`src/rtl/bus_bram_slave.sv`:
```
// Serial bus slave that deserialises a transaction and issues exactly one BRAM access.
// Optional parity on the serial frames is enabled by defining BUS_PARITY_EN.
module bus_bram_slave #(
    parameter int unsigned ADDR_WIDTH   = 12,
    parameter int unsigned DATA_WIDTH   = 8,
    parameter int unsigned READ_LATENCY = 1
) (
    input  logic                  clk,
    input  logic                  reset,
    input  logic                  bus_valid,
    input  logic                  bus_mode,
    input  logic                  bus_sin,
    output logic                  bus_ready,
    output logic                  bus_sout,
    output logic                  bus_sout_valid,
    output logic                  bus_done,
    output logic                  bus_err,
    output logic                  bram_rst,
    input  logic                  bram_rst_busy,
    output logic                  bram_en,
    output logic                  bram_we,
    output logic [ADDR_WIDTH-1:0] bram_addr,
    output logic [DATA_WIDTH-1:0] bram_din,
    input  logic [DATA_WIDTH-1:0] bram_dout
);

    localparam logic [3:0] StIdle  = 4'd0;
    localparam logic [3:0] StAddr  = 4'd1;
    localparam logic [3:0] StWdata = 4'd2;
`ifdef BUS_PARITY_EN
    localparam logic [3:0] StPar   = 4'd3;
`endif
    localparam logic [3:0] StWrite = 4'd4;
    localparam logic [3:0] StRead  = 4'd5;
    localparam logic [3:0] StRwait = 4'd6;
    localparam logic [3:0] StRdata = 4'd7;
    localparam logic [3:0] StDone  = 4'd8;

    localparam int unsigned CntW = 8;
`ifdef BUS_PARITY_EN
    localparam int unsigned SoutW = DATA_WIDTH + 1;
`else
    localparam int unsigned SoutW = DATA_WIDTH;
`endif

    logic [3:0]            state_q, state_d;
    logic [CntW-1:0]       cnt_q, cnt_d;
    logic                  valid_q;
    logic                  mode_q;
    logic                  start;
    logic                  wr_ok;
    logic                  bram_rst_q;
    logic [ADDR_WIDTH-1:0] addr_sr_q, addr_hold_q;
    logic [DATA_WIDTH-1:0] data_sr_q, din_hold_q;
    logic [SoutW-1:0]      sout_sr_q;
`ifdef BUS_PARITY_EN
    logic                  par_err_q;

    assign wr_ok   = ~par_err_q;
    assign bus_err = (state_q == StWrite) && par_err_q;
`else
    assign wr_ok   = 1'b1;
    assign bus_err = 1'b0;
`endif

    assign bram_rst       = bram_rst_q;
    assign bus_ready      = (state_q == StIdle) && !bram_rst_busy && !bram_rst_q;
    assign start          = bus_ready && bus_valid && !valid_q;
    assign bus_sout_valid = (state_q == StRdata);
    assign bus_sout       = bus_sout_valid & sout_sr_q[0];
    assign bus_done       = (state_q == StDone);
    assign bram_we        = (state_q == StWrite) && wr_ok;
    assign bram_en        = bram_we || (state_q == StRead);
    // Shift registers are exposed only during the access cycle; otherwise the last access holds.
    assign bram_addr = (state_q == StWrite || state_q == StRead) ? addr_sr_q : addr_hold_q;
    assign bram_din  = (state_q == StWrite) ? data_sr_q : din_hold_q;

    always_comb begin
        state_d = state_q;
        cnt_d   = cnt_q + 1'b1;
        case (state_q)
            StIdle: begin
                cnt_d = '0;
                if (start) state_d = StAddr;
            end
            StAddr: begin
                if (!bus_valid) begin
                    state_d = StIdle;
                end else if (cnt_q == CntW'(ADDR_WIDTH - 1)) begin
                    cnt_d   = '0;
                    state_d = mode_q ? StWdata : StRead;
                end
            end
            StWdata: begin
                if (!bus_valid) begin
                    state_d = StIdle;
                end else if (cnt_q == CntW'(DATA_WIDTH - 1)) begin
                    cnt_d = '0;
`ifdef BUS_PARITY_EN
                    state_d = StPar;
`else
                    state_d = StWrite;
`endif
                end
            end
`ifdef BUS_PARITY_EN
            StPar:   state_d = bus_valid ? StWrite : StIdle;
`endif
            StWrite: state_d = StDone;
            StRead: begin
                cnt_d   = '0;
                state_d = StRwait;
            end
            StRwait: begin
                if (cnt_q == CntW'(READ_LATENCY - 1)) begin
                    cnt_d   = '0;
                    state_d = StRdata;
                end
            end
            StRdata: begin
                if (cnt_q == CntW'(SoutW - 1)) state_d = StDone;
            end
            StDone:  state_d = StIdle;
            default: state_d = StIdle;
        endcase
    end

    always_ff @(posedge clk) begin
        bram_rst_q <= reset;
    end

    always_ff @(posedge clk) begin
        if (reset) begin
            state_q     <= StIdle;
            cnt_q       <= '0;
            valid_q     <= 1'b0;
            mode_q      <= 1'b0;
            addr_sr_q   <= '0;
            addr_hold_q <= '0;
            data_sr_q   <= '0;
            din_hold_q  <= '0;
            sout_sr_q   <= '0;
`ifdef BUS_PARITY_EN
            par_err_q   <= 1'b0;
`endif
        end else begin
            state_q <= state_d;
            cnt_q   <= cnt_d;
            valid_q <= bus_valid;
            case (state_q)
                StIdle:  if (start) mode_q <= bus_mode;
                StAddr:  addr_sr_q <= {bus_sin, addr_sr_q[ADDR_WIDTH-1:1]};
                StWdata: data_sr_q <= {bus_sin, data_sr_q[DATA_WIDTH-1:1]};
`ifdef BUS_PARITY_EN
                StPar:   par_err_q <= bus_sin ^ (^{addr_sr_q, data_sr_q});
`endif
                StWrite: begin
                    addr_hold_q <= addr_sr_q;
                    din_hold_q  <= data_sr_q;
                end
                StRead:  addr_hold_q <= addr_sr_q;
                StRwait: begin
                    if (cnt_q == CntW'(READ_LATENCY - 1)) begin
`ifdef BUS_PARITY_EN
                        sout_sr_q <= {^{addr_sr_q, bram_dout}, bram_dout};
`else
                        sout_sr_q <= bram_dout;
`endif
                    end
                end
                StRdata: sout_sr_q <= sout_sr_q >> 1;
                default: ;
            endcase
        end
    end

endmodule

```
`config.mk`:
```
export PLATFORM = asap7
export DESIGN_NAME = bus_bram_slave
export DESIGN_NICKNAME = d
export VERILOG_FILES = /design/src/rtl/bus_bram_slave.sv
export SDC_FILE = /design/constraint.sdc
export NUM_CORES = 1
export LEC_CHECK = 0
export ABC_AREA = 1
export BUFFER_PORTS_ARGS = -buffer_cell BUFx2_ASAP7_75t_R
export CAP_MARGIN = 20
export CORE_UTILIZATION = 45
export CORNER = TC
export CTS_CLUSTER_DIAMETER = 40
export DETAILED_ROUTE_END_ITERATION = 6
export PLACE_DENSITY = 0.66
export SYNTH_ARGS = -nofsm -noshare
export SYNTH_HDL_FRONTEND = slang
export SYNTH_SLANG_ARGS = --single-unit
```
`constraint.sdc`:
```
# times in ps, capacitances in fF
create_clock -name clk -period 490 [get_ports clk]
set_clock_uncertainty 5 [all_clocks]
set_input_delay 24.5 -clock clk [delete_from_list [all_inputs] [get_ports clk]]
set_output_delay 24.5 -clock clk [all_outputs]
set_load 1 [all_outputs]
```
==> impl_metrics.json, run 1 <==
{
  "slowest_delay_ps": 113,
  "synthAdderAreaFrac_pct": 0,
  "yosys_warnings": 1,
  "post_cts_resize_count": 0,
  "post-route-min-period_ps": 404,
  "h-tree-depth": 3,
  "critPathSlowestCell": "AND3x1",
  "die_x_um": 12.0,
  "synth_comb_area_leader": "simple AND/OR/NAND/NOR gates",
  "post_drt_wl_per_cell_um": 1.47,
  "worst_slew_pin_slew_ps": 210,
  "area_growth_syn_to_layout_pct": 15.9,
  "ctsHoldBuffers": 17,
  "hp-class": "primary input to flip-flop",
  "vias_per_cell": 6.03,
  "fmax_mhz": 2480,
  "synthTopCellsByArea": "DFFHQNx1 41%, NAND2x1 7.0%, NOR2x1 7.0%, OA21x2 4.6%, AND2x2 4.1%",
  "drcViolationCount": 0,
  "slew_headroom_pct": 34.4,
  "ys_ff_latch": 63,
  "startpoint_type": "flip-flop",
  "io_pins": 42,
  "hold_slack_ps": 10.3,
  "num_vias": 2838,
  "timing_hold_violations_final": 0,
  "route.m3.wl_um": 315,
  "drtAntennaViolNets": 0,
  "drt_pass1_iterations": 3,
  "portBuffers": 40,
  "synthCells": 337,
  "instances_no_fill": 471,
  "cts-root-buf": "BUFx2",
  "drv_cap": 0,
  "grt_pass1_wl_mm": 1.19,
  "synthSimpleGateAreaFrac_pct": 30.2,
  "drive_gt1_share_pct": 43.1,
  "crit_chain": "INVx1 > AND3x1 > NOR2x1 > AO21x2 > BUFx2",
  "crit_arrival_ps": 374,
  "wl_m2_um": 317,
  "dieArea_um2": 143,
  "gp_congestion": 0.528,
  "synth.largest_area_cell": "DFFHQNx1",
  "diodes": 0,
  "stdcell_area_um2": 51.9,
  "peakVddDrop_v": 0.00213,
  "numCtsBuffers": 9,
  "dr.first_iter.drc_count": 60,
  "status": "completed",
  "post-place-cells": 437,
  "synth_xor_area_share_pct": 1.79,
  "synth_top_area_share_pct": 41.1,
  "syn_area_per_cell_um2": 0.133,
  "core-area_um2": 96.6,
  "cts.clk_slew.worst_paths_ps": 37,
  "overflow": 0,
  "rsz0062_at_grt": "false",
  "crit_required_ps": 461,
  "place_area_um2": 48.5,
  "p_leak_nw": 50.7,
  "start_util_pct": 46.3,
  "grt_usage_pct": 6.17,
  "syn-cell-area_um2": 44.7,
  "setup_viol": 0,
  "dpl.hpwl_um": 484,
  "synth_seq_area_share_pct": 41.1,
  "cp_max_fo": 25,
  "synthesis.nets": 351,
  "synth_cell_types": 33,
  "clk_latency_ps": 64,
  "final_core_util_pct": 53.7,
  "critPathKind": "flip-flop to output pin",
  "drv_slew": 0,
  "period_share_pct": 82.4,
  "finalSetupTns_ps": 0,
  "postCtsSetupBuffers": 0,
  "cts_tree": "built",
  "totalWireLength_um": 692,
  "cts.path.max_buffers": 2,
  "power_density_nw_per_um2": 7270,
  "num_rows": 36,
  "die_y_um": 12.0,
  "crit_path_end_kind": "output pin",
  "num-nets-final": 408,
  "grt_start_max_net_pins": 28,
  "cts.sinks": 63,
  "grt_pass1_vias": 2772,
  "wl_m4_um": 35,
  "synth_compound_area_share_pct": 19.3
}
-- metrics by stage --
stage | setup WS, ps | total power, mW
floorplan | 221 | 0.242
global placement | 167 | 0.249
detailed placement | 160 | 0.249
CTS | 82.5 | 0.379
global route | 60.8 | 0.388
finish | 86.0 | 0.377
-- logic make-up (layout without fill, tap and decap cells) --
logic type	count (synthesis)	after routing
AO/OA/AOI/OAI	76	76
XOR/XNOR	5	5
buffers and inverters	53	115
flip-flops	63	63
other	1	1
AND/OR/NAND/NOR	139	139
-- final timing paths --
path	start	end	slack, ps	cells after the start
max	state_q[2]$_SDFFE_PP0P_	bram_addr[0]	86	5
min	bus_sin	data_sr_q[7]$_SDFFE_PP0P_	10	4
max reg2reg	state_q[1]$_SDFFE_PP0P_	state_q[2]$_SDFFE_PP0P_	171	8
min reg2reg	sout_sr_q[4]$_SDFFE_PP0P_	sout_sr_q[4]$_SDFFE_PP0P_	52	1
-- per-layer routing --
layer  vias up  share of wire, %  GRT usage, %
M1        1207                 -             -
M2        1508                46          13.9
M3          90                46          11.4
M4          33               5.1          2.18
M5           0               3.6          2.85
M6           0                 0             0
M7           -                 0             0
-- cell usage after synthesis --
cell       n
AO21x2    15
OR2x2      2
OA211x2   14
NOR3x1     2
NAND2x1   36
NOR2x1    36
OAI21x1    8
XNOR2x2    1
AND2x4     1
TIELOx1    1
INVx3      3
AND4x1     2
OR3x1      9
AOI211x1   8
NAND3x1    7
INVx2      4
OA21x2    20
AOI21x1    5
XOR2x2     4
BUFx6f     2
BUFx4f     2
DFFHQNx1  63
NOR2x2     6
AND3x1    12
AO21x1     6
INVx5      1
BUFx12f    1
OR4x1      1
INVx4      1
BUFx2      8
AND2x2    21
INVx1     31
NAND2x2    4
-- sequential cells by signal (all words and copies together) (netlist names), 4 cells and up --
name and flops:
data_sr_q 8, cnt_q 8, state_q 4, addr_sr_q 12
addr_hold_q 12, sout_sr_q 8, din_hold_q 8
-- cells in the final DEF (no fill, tap or decap) --
cell      instances
BUFx2            67
DFFHQNx1         63
NOR2x1           36
NAND2x1          36
INVx1            31
AND2x2           21
OA21x2           20
AO21x2           15
OA211x2          14
AND3x1           12
OR3x1             9
AOI211x1          8
OAI21x1           8
NAND3x1           7
AO21x1            6
NOR2x2            6
INVx3             5
AOI21x1           5
NAND2x2           4
INVx2             4
XOR2x2            4
INVx5             3
OR2x2             2
AND4x1            2
NOR3x1            2
BUFx24            2
INVx4             1
OR4x1             1
XNOR2x2           1
AND2x4            1
TIELOx1           1
BUFx10            1
BUFx3             1
-- critical path: cells and delay by family, from the launching register on --
kind,cells,cell delay (ps)
DFF,1,82
and+or+nand+nor,2,142
AOI/OAI and AO/OA,1,32
buffers and inverters,2,49
-- power breakdown --
part / internal (mW) / total, mW / switching [mW]
clock network: 0.0715 / 0.133 / 0.0613
registers: 0.170 / 0.177 / 0.00786
logic: 0.0256 / 0.0668 / 0.0411
total: 0.267 / 0.377 / 0.110
-- area by class of cell --
cell class | count | area [µm²]
fillers | 524 | 44.7
inverters | 40 | 2.00
tie cells | 1 | 0.0437
multi-input cells | 220 | 22.9
repair buffers | 59 | 4.32
clock buffers | 12 | 1.74
flip-flops and latches | 63 | 18.4
well taps | 72 | 2.10
clock inverters | 4 | 0.350
(Power assumes the default switching activity.)
==> run 2, diff against run 1 <==
PLACE_DENSITY = 0.68   (was 0.66)
clock period = 360 ps   (was 490 ps; I/O delays follow)
==> run 2 against run 1 <==
Against the previous run: flip-flop and latch count is the same; sequential power is 37% higher; clock power rose by 16%; hold slack worse by 6.7 ps; via count rose by 0.21%; critical path depth up 1; count of clock-buffer cells in the layout fell by 1; final cell count up 1.1%; non-clock buffer count grew 5; largest power group unchanged.
==> impl_metrics.json, run 2 (synthesized netlist as in run 1, its figures left out) <==
{
  "slew_headroom_pct": 58.7,
  "hold_slack_ps": 3.61,
  "drtAntennaViolNets": 0,
  "startpoint_type": "flip-flop",
  "instances_no_fill": 476,
  "status": "completed",
  "critPathKind": "flip-flop to output pin",
  "grt_usage_pct": 6.15,
  "n_fill_cell": 536,
  "post_drt_wl_per_cell_um": 1.45,
  "grt_pass1_vias": 2789,
  "post-place-cells": 441,
  "clkPwrFrac_pct": 31.5,
  "numCtsBuffers": 9,
  "gp_congestion": 0.516,
  "peakVddDrop_v": 0.00259,
  "die_y_um": 12.0,
  "rsz0062_at_grt": "false",
  "drv_cap": 0,
  "period_share_pct": 95.1,
  "stdcell_area_um2": 52.1,
  "grt_start_max_net_pins": 25,
  "power.total_mw": 0.489,
  "swShare_pct": 30.7,
  "cts-root-buf": "BUFx2",
  "crit_path_end_kind": "output pin",
  "portBuffers": 40,
  "power_density_nw_per_um2": 9380,
  "layout_common_cells": "67 x BUFx2, 62 x DFFHQNx1, 36 x NOR2x1, 36 x NAND2x1, 31 x INVx1",
  "cts.clk_slew.worst_paths_ps": 37,
  "clk_latency_ps": 64,
  "grt_pass1_wl_mm": 1.18,
  "hp-class": "primary input to flip-flop",
  "place_ws_ps": 74.1,
  "hold_depth": 4,
  "wl_m4_um": 37,
  "worst_slew_pin_slew_ps": 132,
  "rr_endpoint": "state_q[3]$_SDFFE_PP0P_",
  "pwr-share-seq_pct": 49.5,
  "power_frac_comb_pct": 19.0,
  "crit_required_ps": 337,
  "num-nets-final": 413,
  "overflow": 0,
  "drcViolationCount": 0,
  "cts.path.max_buffers": 2,
  "post-route-min-period_ps": 342,
  "holdPathEnd": "valid_q$_SDFF_PP0_",
  "final_common_cell": "BUFx2",
  "drive_gt1_share_pct": 44.3,
  "timing_hold_violations_final": 0,
  "num_vias": 2844,
  "regToRegStartpoint": "state_q[1]$_SDFFE_PP0P_",
  "cp_max_fo": 17,
  "drt_pass1_iterations": 3,
  "area_growth_syn_to_layout_pct": 16.5,
  "power.switching_mw": 0.150,
  "p_leak_nw": 51.3,
  "place_area_um2": 48.9,
  "r2r_slack_ps": 73,
  "dr.first_iter.drc_count": 86,
  "rr_worst_depth": 6,
  "wl_m2_um": 313,
  "cts_tree": "built",
  "cts.sinks": 63,
  "io_pins": 42,
  "crit_arrival_ps": 319,
  "finalSetupTns_ps": 0,
  "h-tree-depth": 3,
  "dpl.hpwl_um": 492,
  "start_util_pct": 46.3,
  "core-area_um2": 96.6,
  "final_core_util_pct": 53.9,
  "fmax_mhz": 2920,
  "vias_per_cell": 5.97,
  "drv_slew": 0,
  "worst_slack_ps": 17.6,
  "die_x_um": 12.0,
  "diodes": 0,
  "worstHoldStart": "bus_valid",
  "route.m3.wl_um": 312,
  "num_rows": 36,
  "dieArea_um2": 143,
  "intPower_mw": 0.339,
  "totalWireLength_um": 691,
  "reg.largest.list": "addr_hold_q (12), addr_sr_q (12)",
  "setup_viol": 0
}
-- run 2: metal layers --
layer  part of all wire [%]  track usage (%)  vias up
M5                      3.9             2.74        0
M4                      5.4             2.16       31
M1                        -                -     1217
M6                        0                0        0
M7                        0                0        -
M3                       45             11.2       90
M2                       45             14.2     1506
-- run 2: worst max-delay path, stage by stage, from the launching register on --
cell	delay [ps]
DFFHQNx2	82
NOR2x2	30
INVx5	20
NOR2x2	41
NOR2x1	21
AO21x2	30
BUFx2	21
-- run 2: final cells by class --
type	count	area [µm²]	share of cell area, %
Sequential cell	63	18.4	35.3
Clock buffer	11	1.30	2.49
Inverter	40	2.00	3.83
Tap cell	72	2.10	4.03
Tie cell	1	0.0437	0.0840
Multi-Input combinational cell	220	23.0	44.1
Timing Repair Buffer	64	4.87	9.35
Clock inverter	5	0.437	0.840
-- run 2: how the worst max path moves through the flow --
| stage | start | to | slack [ps] | depth (start not counted) |
|---|---|---|---|---|
| 2_1_floorplan | state_q[1]$_SDFFE_PP0P_ | state_q[3]$_SDFFE_PP0P_ | 91 | 6 |
| 3_3_place_gp | state_q[2]$_SDFFE_PP0P_ | bram_addr[0] | 80 | 6 |
| 3_5_place_dp | state_q[2]$_SDFFE_PP0P_ | bram_addr[11] | 74 | 6 |
| 4_1_cts | state_q[3]$_SDFFE_PP0P_ | bram_din[0] | 9 | 7 |
| 5_1_grt | state_q[2]$_SDFFE_PP0P_ | bram_addr[11] | 3 | 6 |
| 6_report | state_q[2]$_SDFFE_PP0P_ | bram_din[2] | 18 | 6 |
-- run 2: power groups by stage --
| stage | sequential (mW) | clock (mW) | combinational (mW) |
|---|---|---|---|
| finish | 0.242 | 0.154 | 0.0928 |
| global route | 0.242 | 0.163 | 0.0978 |
| CTS | 0.242 | 0.157 | 0.0933 |
| detailed placement | 0.251 | 0 | 0.0894 |
| global placement | 0.251 | 0 | 0.0892 |
| floorplan | 0.250 | 0 | 0.0794 |
-- run 2: timing repair --
action                                  in CTS  in global routing
hold buffers                                18                  0
endpoints found under the hold margin       15                  0
endpoints found under the setup margin       8                  9
setup buffers                                0                  1
resized for setup                            1                  1
==> run 3, diff against run 2 <==
ABC_AREA = not set   (was 1)
PLACE_DENSITY = 0.69   (was 0.68)
==> run 3 against run 2 <==
Against the previous run: register-to-register slack got worse by 17 ps; via count fell by 0.84%; combinational power rose by 62%; utilization fell by 0.47 points; setup slack improved by 11 ps; fmax rose by 3.3%; total power rose by 11%; sequential power rose by 9.5%; count of clock-buffer cells in the layout rose by 2; largest power group unchanged.
==> impl_metrics.json, run 3 <==
{
  "path_common_cell": "INVx1",
  "synthSimpleGateAreaFrac_pct": 25.6,
  "stdcell_area_um2": 48.8,
  "synthesis.nets": 327,
  "timing_hold_violations_final": 0,
  "synth.largest_area_cell": "DFFHQNx1",
  "synth_seq_area_share_pct": 43.1,
  "instances_no_fill": 437,
  "critPathKind": "flip-flop to output pin",
  "gp_congestion": 0.515,
  "syn_area_per_cell_um2": 0.136,
  "crit_path_start": "state_q[3]$_SDFFE_PP0P_",
  "use_m4_pct": 2.78,
  "cts-root-buf": "BUFx2",
  "overflow": 0,
  "die_x_um": 11.7,
  "num-nets-final": 377,
  "area_growth_syn_to_layout_pct": 14.5,
  "start_util_pct": 46.7,
  "path_depth": 4,
  "drive_gt1_share_pct": 47.1,
  "dpl.hpwl_um": 487,
  "critPathSlowestCell": "DFFHQNx1",
  "slowest_delay_ps": 84,
  "period_share_pct": 92.1,
  "dr.first_iter.drc_count": 118,
  "peakVddDrop_v": 0.00310,
  "n_fill_cell": 484,
  "grt_pass1_vias": 2633,
  "h-tree-depth": 3,
  "critPathTopFamily": "buffers and inverters",
  "synth_common_cells": "63 x DFFHQNx1, 42 x NAND2x1, 37 x AND2x2",
  "synth_compound_area_share_pct": 22.0,
  "p_leak_nw": 47.2,
  "postCtsSetupBuffers": 0,
  "clk_latency_ps": 62,
  "ys_ff_latch": 63,
  "cts.clk_slew.worst_paths_ps": 32,
  "diodes": 0,
  "die_y_um": 11.7,
  "drcViolationCount": 0,
  "hp-class": "primary input to flip-flop",
  "rsz0062_at_grt": "false",
  "drtAntennaViolNets": 0,
  "post-route-min-period_ps": 332,
  "numCtsBuffers": 9,
  "final_core_util_pct": 53.5,
  "setup_viol": 0,
  "cts.path.max_buffers": 2,
  "hold_depth": 5,
  "synth_xor_area_share_pct": 1.88,
  "crit_required_ps": 337,
  "synthTopCellsByArea": "DFFHQNx1 43%, NAND2x1 8.6%, OA211x2 8.5%, AND2x2 7.6%, BUFx2 3.8%",
  "post_drt_wl_per_cell_um": 1.59,
  "totalWireLength_um": 694,
  "synth_comb_area_leader": "simple AND/OR/NAND/NOR gates",
  "dieArea_um2": 138,
  "async_flop_share_pct": 0,
  "rr_worst_depth": 5,
  "startpoint_type": "flip-flop",
  "io_pins": 42,
  "drt_pass1_iterations": 4,
  "crit_chain": "INVx1 > OR4x2 > INVx1 > BUFx2",
  "vias_per_cell": 6.45,
  "drv_slew": 0,
  "crit_path_end_kind": "output pin",
  "synthCells": 313,
  "regToRegStartpoint": "state_q[3]$_SDFFE_PP0P_",
  "grt_start_max_net_pins": 27,
  "yosysMostFrequentCell": "DFFHQNx1",
  "m3_usage_pct": 12.2,
  "yosys_warnings": 1,
  "portBuffers": 40,
  "status": "completed",
  "power.total_mw": 0.541,
  "finalSetupTns_ps": 0,
  "layout_common_cells": "67 x BUFx2, 63 x DFFHQNx1, 42 x NAND2x1",
  "drv_cap": 0,
  "final_common_cell": "BUFx2",
  "grtUsagem2_pct": 14.9,
  "fmax_mhz": 3020,
  "synth_top_area_share_pct": 43.1,
  "grt_pass1_wl_mm": 1.17,
  "num_rows": 35,
  "crit_arrival_ps": 309,
  "slew_headroom_pct": 51.4,
  "ys.flop_type": "DFFHQNx1",
  "grt_usage_pct": 6.58,
  "reg.largest.list": "addr_hold_q (12), addr_sr_q (12)",
  "busiest_layer": "M2",
  "syn-cell-area_um2": 42.7,
  "power_density_nw_per_um2": 11100,
  "worst_slew_pin_slew_ps": 155,
  "cts.sinks": 63,
  "core-area_um2": 91.3,
  "post-place-cells": 404,
  "cp_max_fo": 16,
  "place_area_um2": 46.2,
  "crit_buf_inv": 3,
  "cts_tree": "built",
  "synthAdderAreaFrac_pct": 0,
  "worstHoldStart": "bram_dout[4]",
  "synth_cell_types": 30,
  "num_vias": 2820
}
[run 3: cell types whose count changed after synthesis, sizes merged, moves of 14 or more]
| cell | delta |
|---|---|
| NOR2 | -39 |
| OA211 | +17 |
| INV | -18 |
| BUF | +14 |
| AO21 | -17 |
| AND2 | +15 |
[run 3: timing repair]
item / 4_1_cts / 5_1_grt
endpoints found under the hold margin: 13 / 1
setup endpoints to repair: 0 / 1
gates resized for setup: 0 / 1
hold buffers: 17 / 1
[run 3: worst paths after layout]
| kind | end | slack [ps] |
|---|---|---|
| worst min-delay path | sout_sr_q[4]$_SDFFE_PP0P_ | 8 |
| worst min register to register | sout_sr_q[2]$_SDFFE_PP0P_ | 52 |
| worst max register to register | state_q[0]$_SDFFE_PP0P_ | 56 |
| worst max-delay path | bus_sout_valid | 28 |
[run 3: final cells by class]
| cell class | count | area [µm²] | area share (%) |
|---|---|---|---|
| multi-input cells | 200 | 21.1 | 43.3 |
| clock inverters | 2 | 0.146 | 0.299 |
| inverters | 22 | 0.962 | 1.97 |
| repair buffers | 66 | 4.93 | 10.1 |
| well taps | 70 | 2.04 | 4.18 |
| clock buffers | 13 | 1.21 | 2.48 |
| tie cells | 1 | 0.0437 | 0.0896 |
| flip-flops and latches | 63 | 18.4 | 37.6 |
[run 3: logic make-up after synthesis]
logic type | Yosys count
XOR/XNOR | 5
AO/OA/AOI/OAI | 79
buffers and inverters | 49
flip-flops | 63
other | 1
AND/OR/NAND/NOR | 116
[run 3: routing by layer]
metal | routed length (µm) | vias to the layer above
M1 | - | 1163
M4 | 61 | 31
M6 | 0 | 0
M3 | 329 | 128
M7 | 0 | -
M5 | 24 | 0
M2 | 279 | 1498
[run 3: through the flow]
stage / worst slack, ps / hold slack (ps)
floorplan: 70.4 / 2.39
global placement: 64.7 / 35.5
detailed placement: 61.1 / 35.9
CTS: 5.17 / 2.08
global route: 11.7 / 2.75
finish: 28.4 / 7.81
[run 3: worst min-delay path, cell delays in order]
cell	delay (ps)
BUFx2	15
BUFx2	17
NAND2x1	10
OA211x2	23
AOI211x1	9
[run 3: power by group]
part	switching (mW)	internal (mW)	total (mW)
Clock	0.0724	0.0538	0.126
Combinational	0.0742	0.0754	0.150
Sequential	0.0171	0.248	0.265
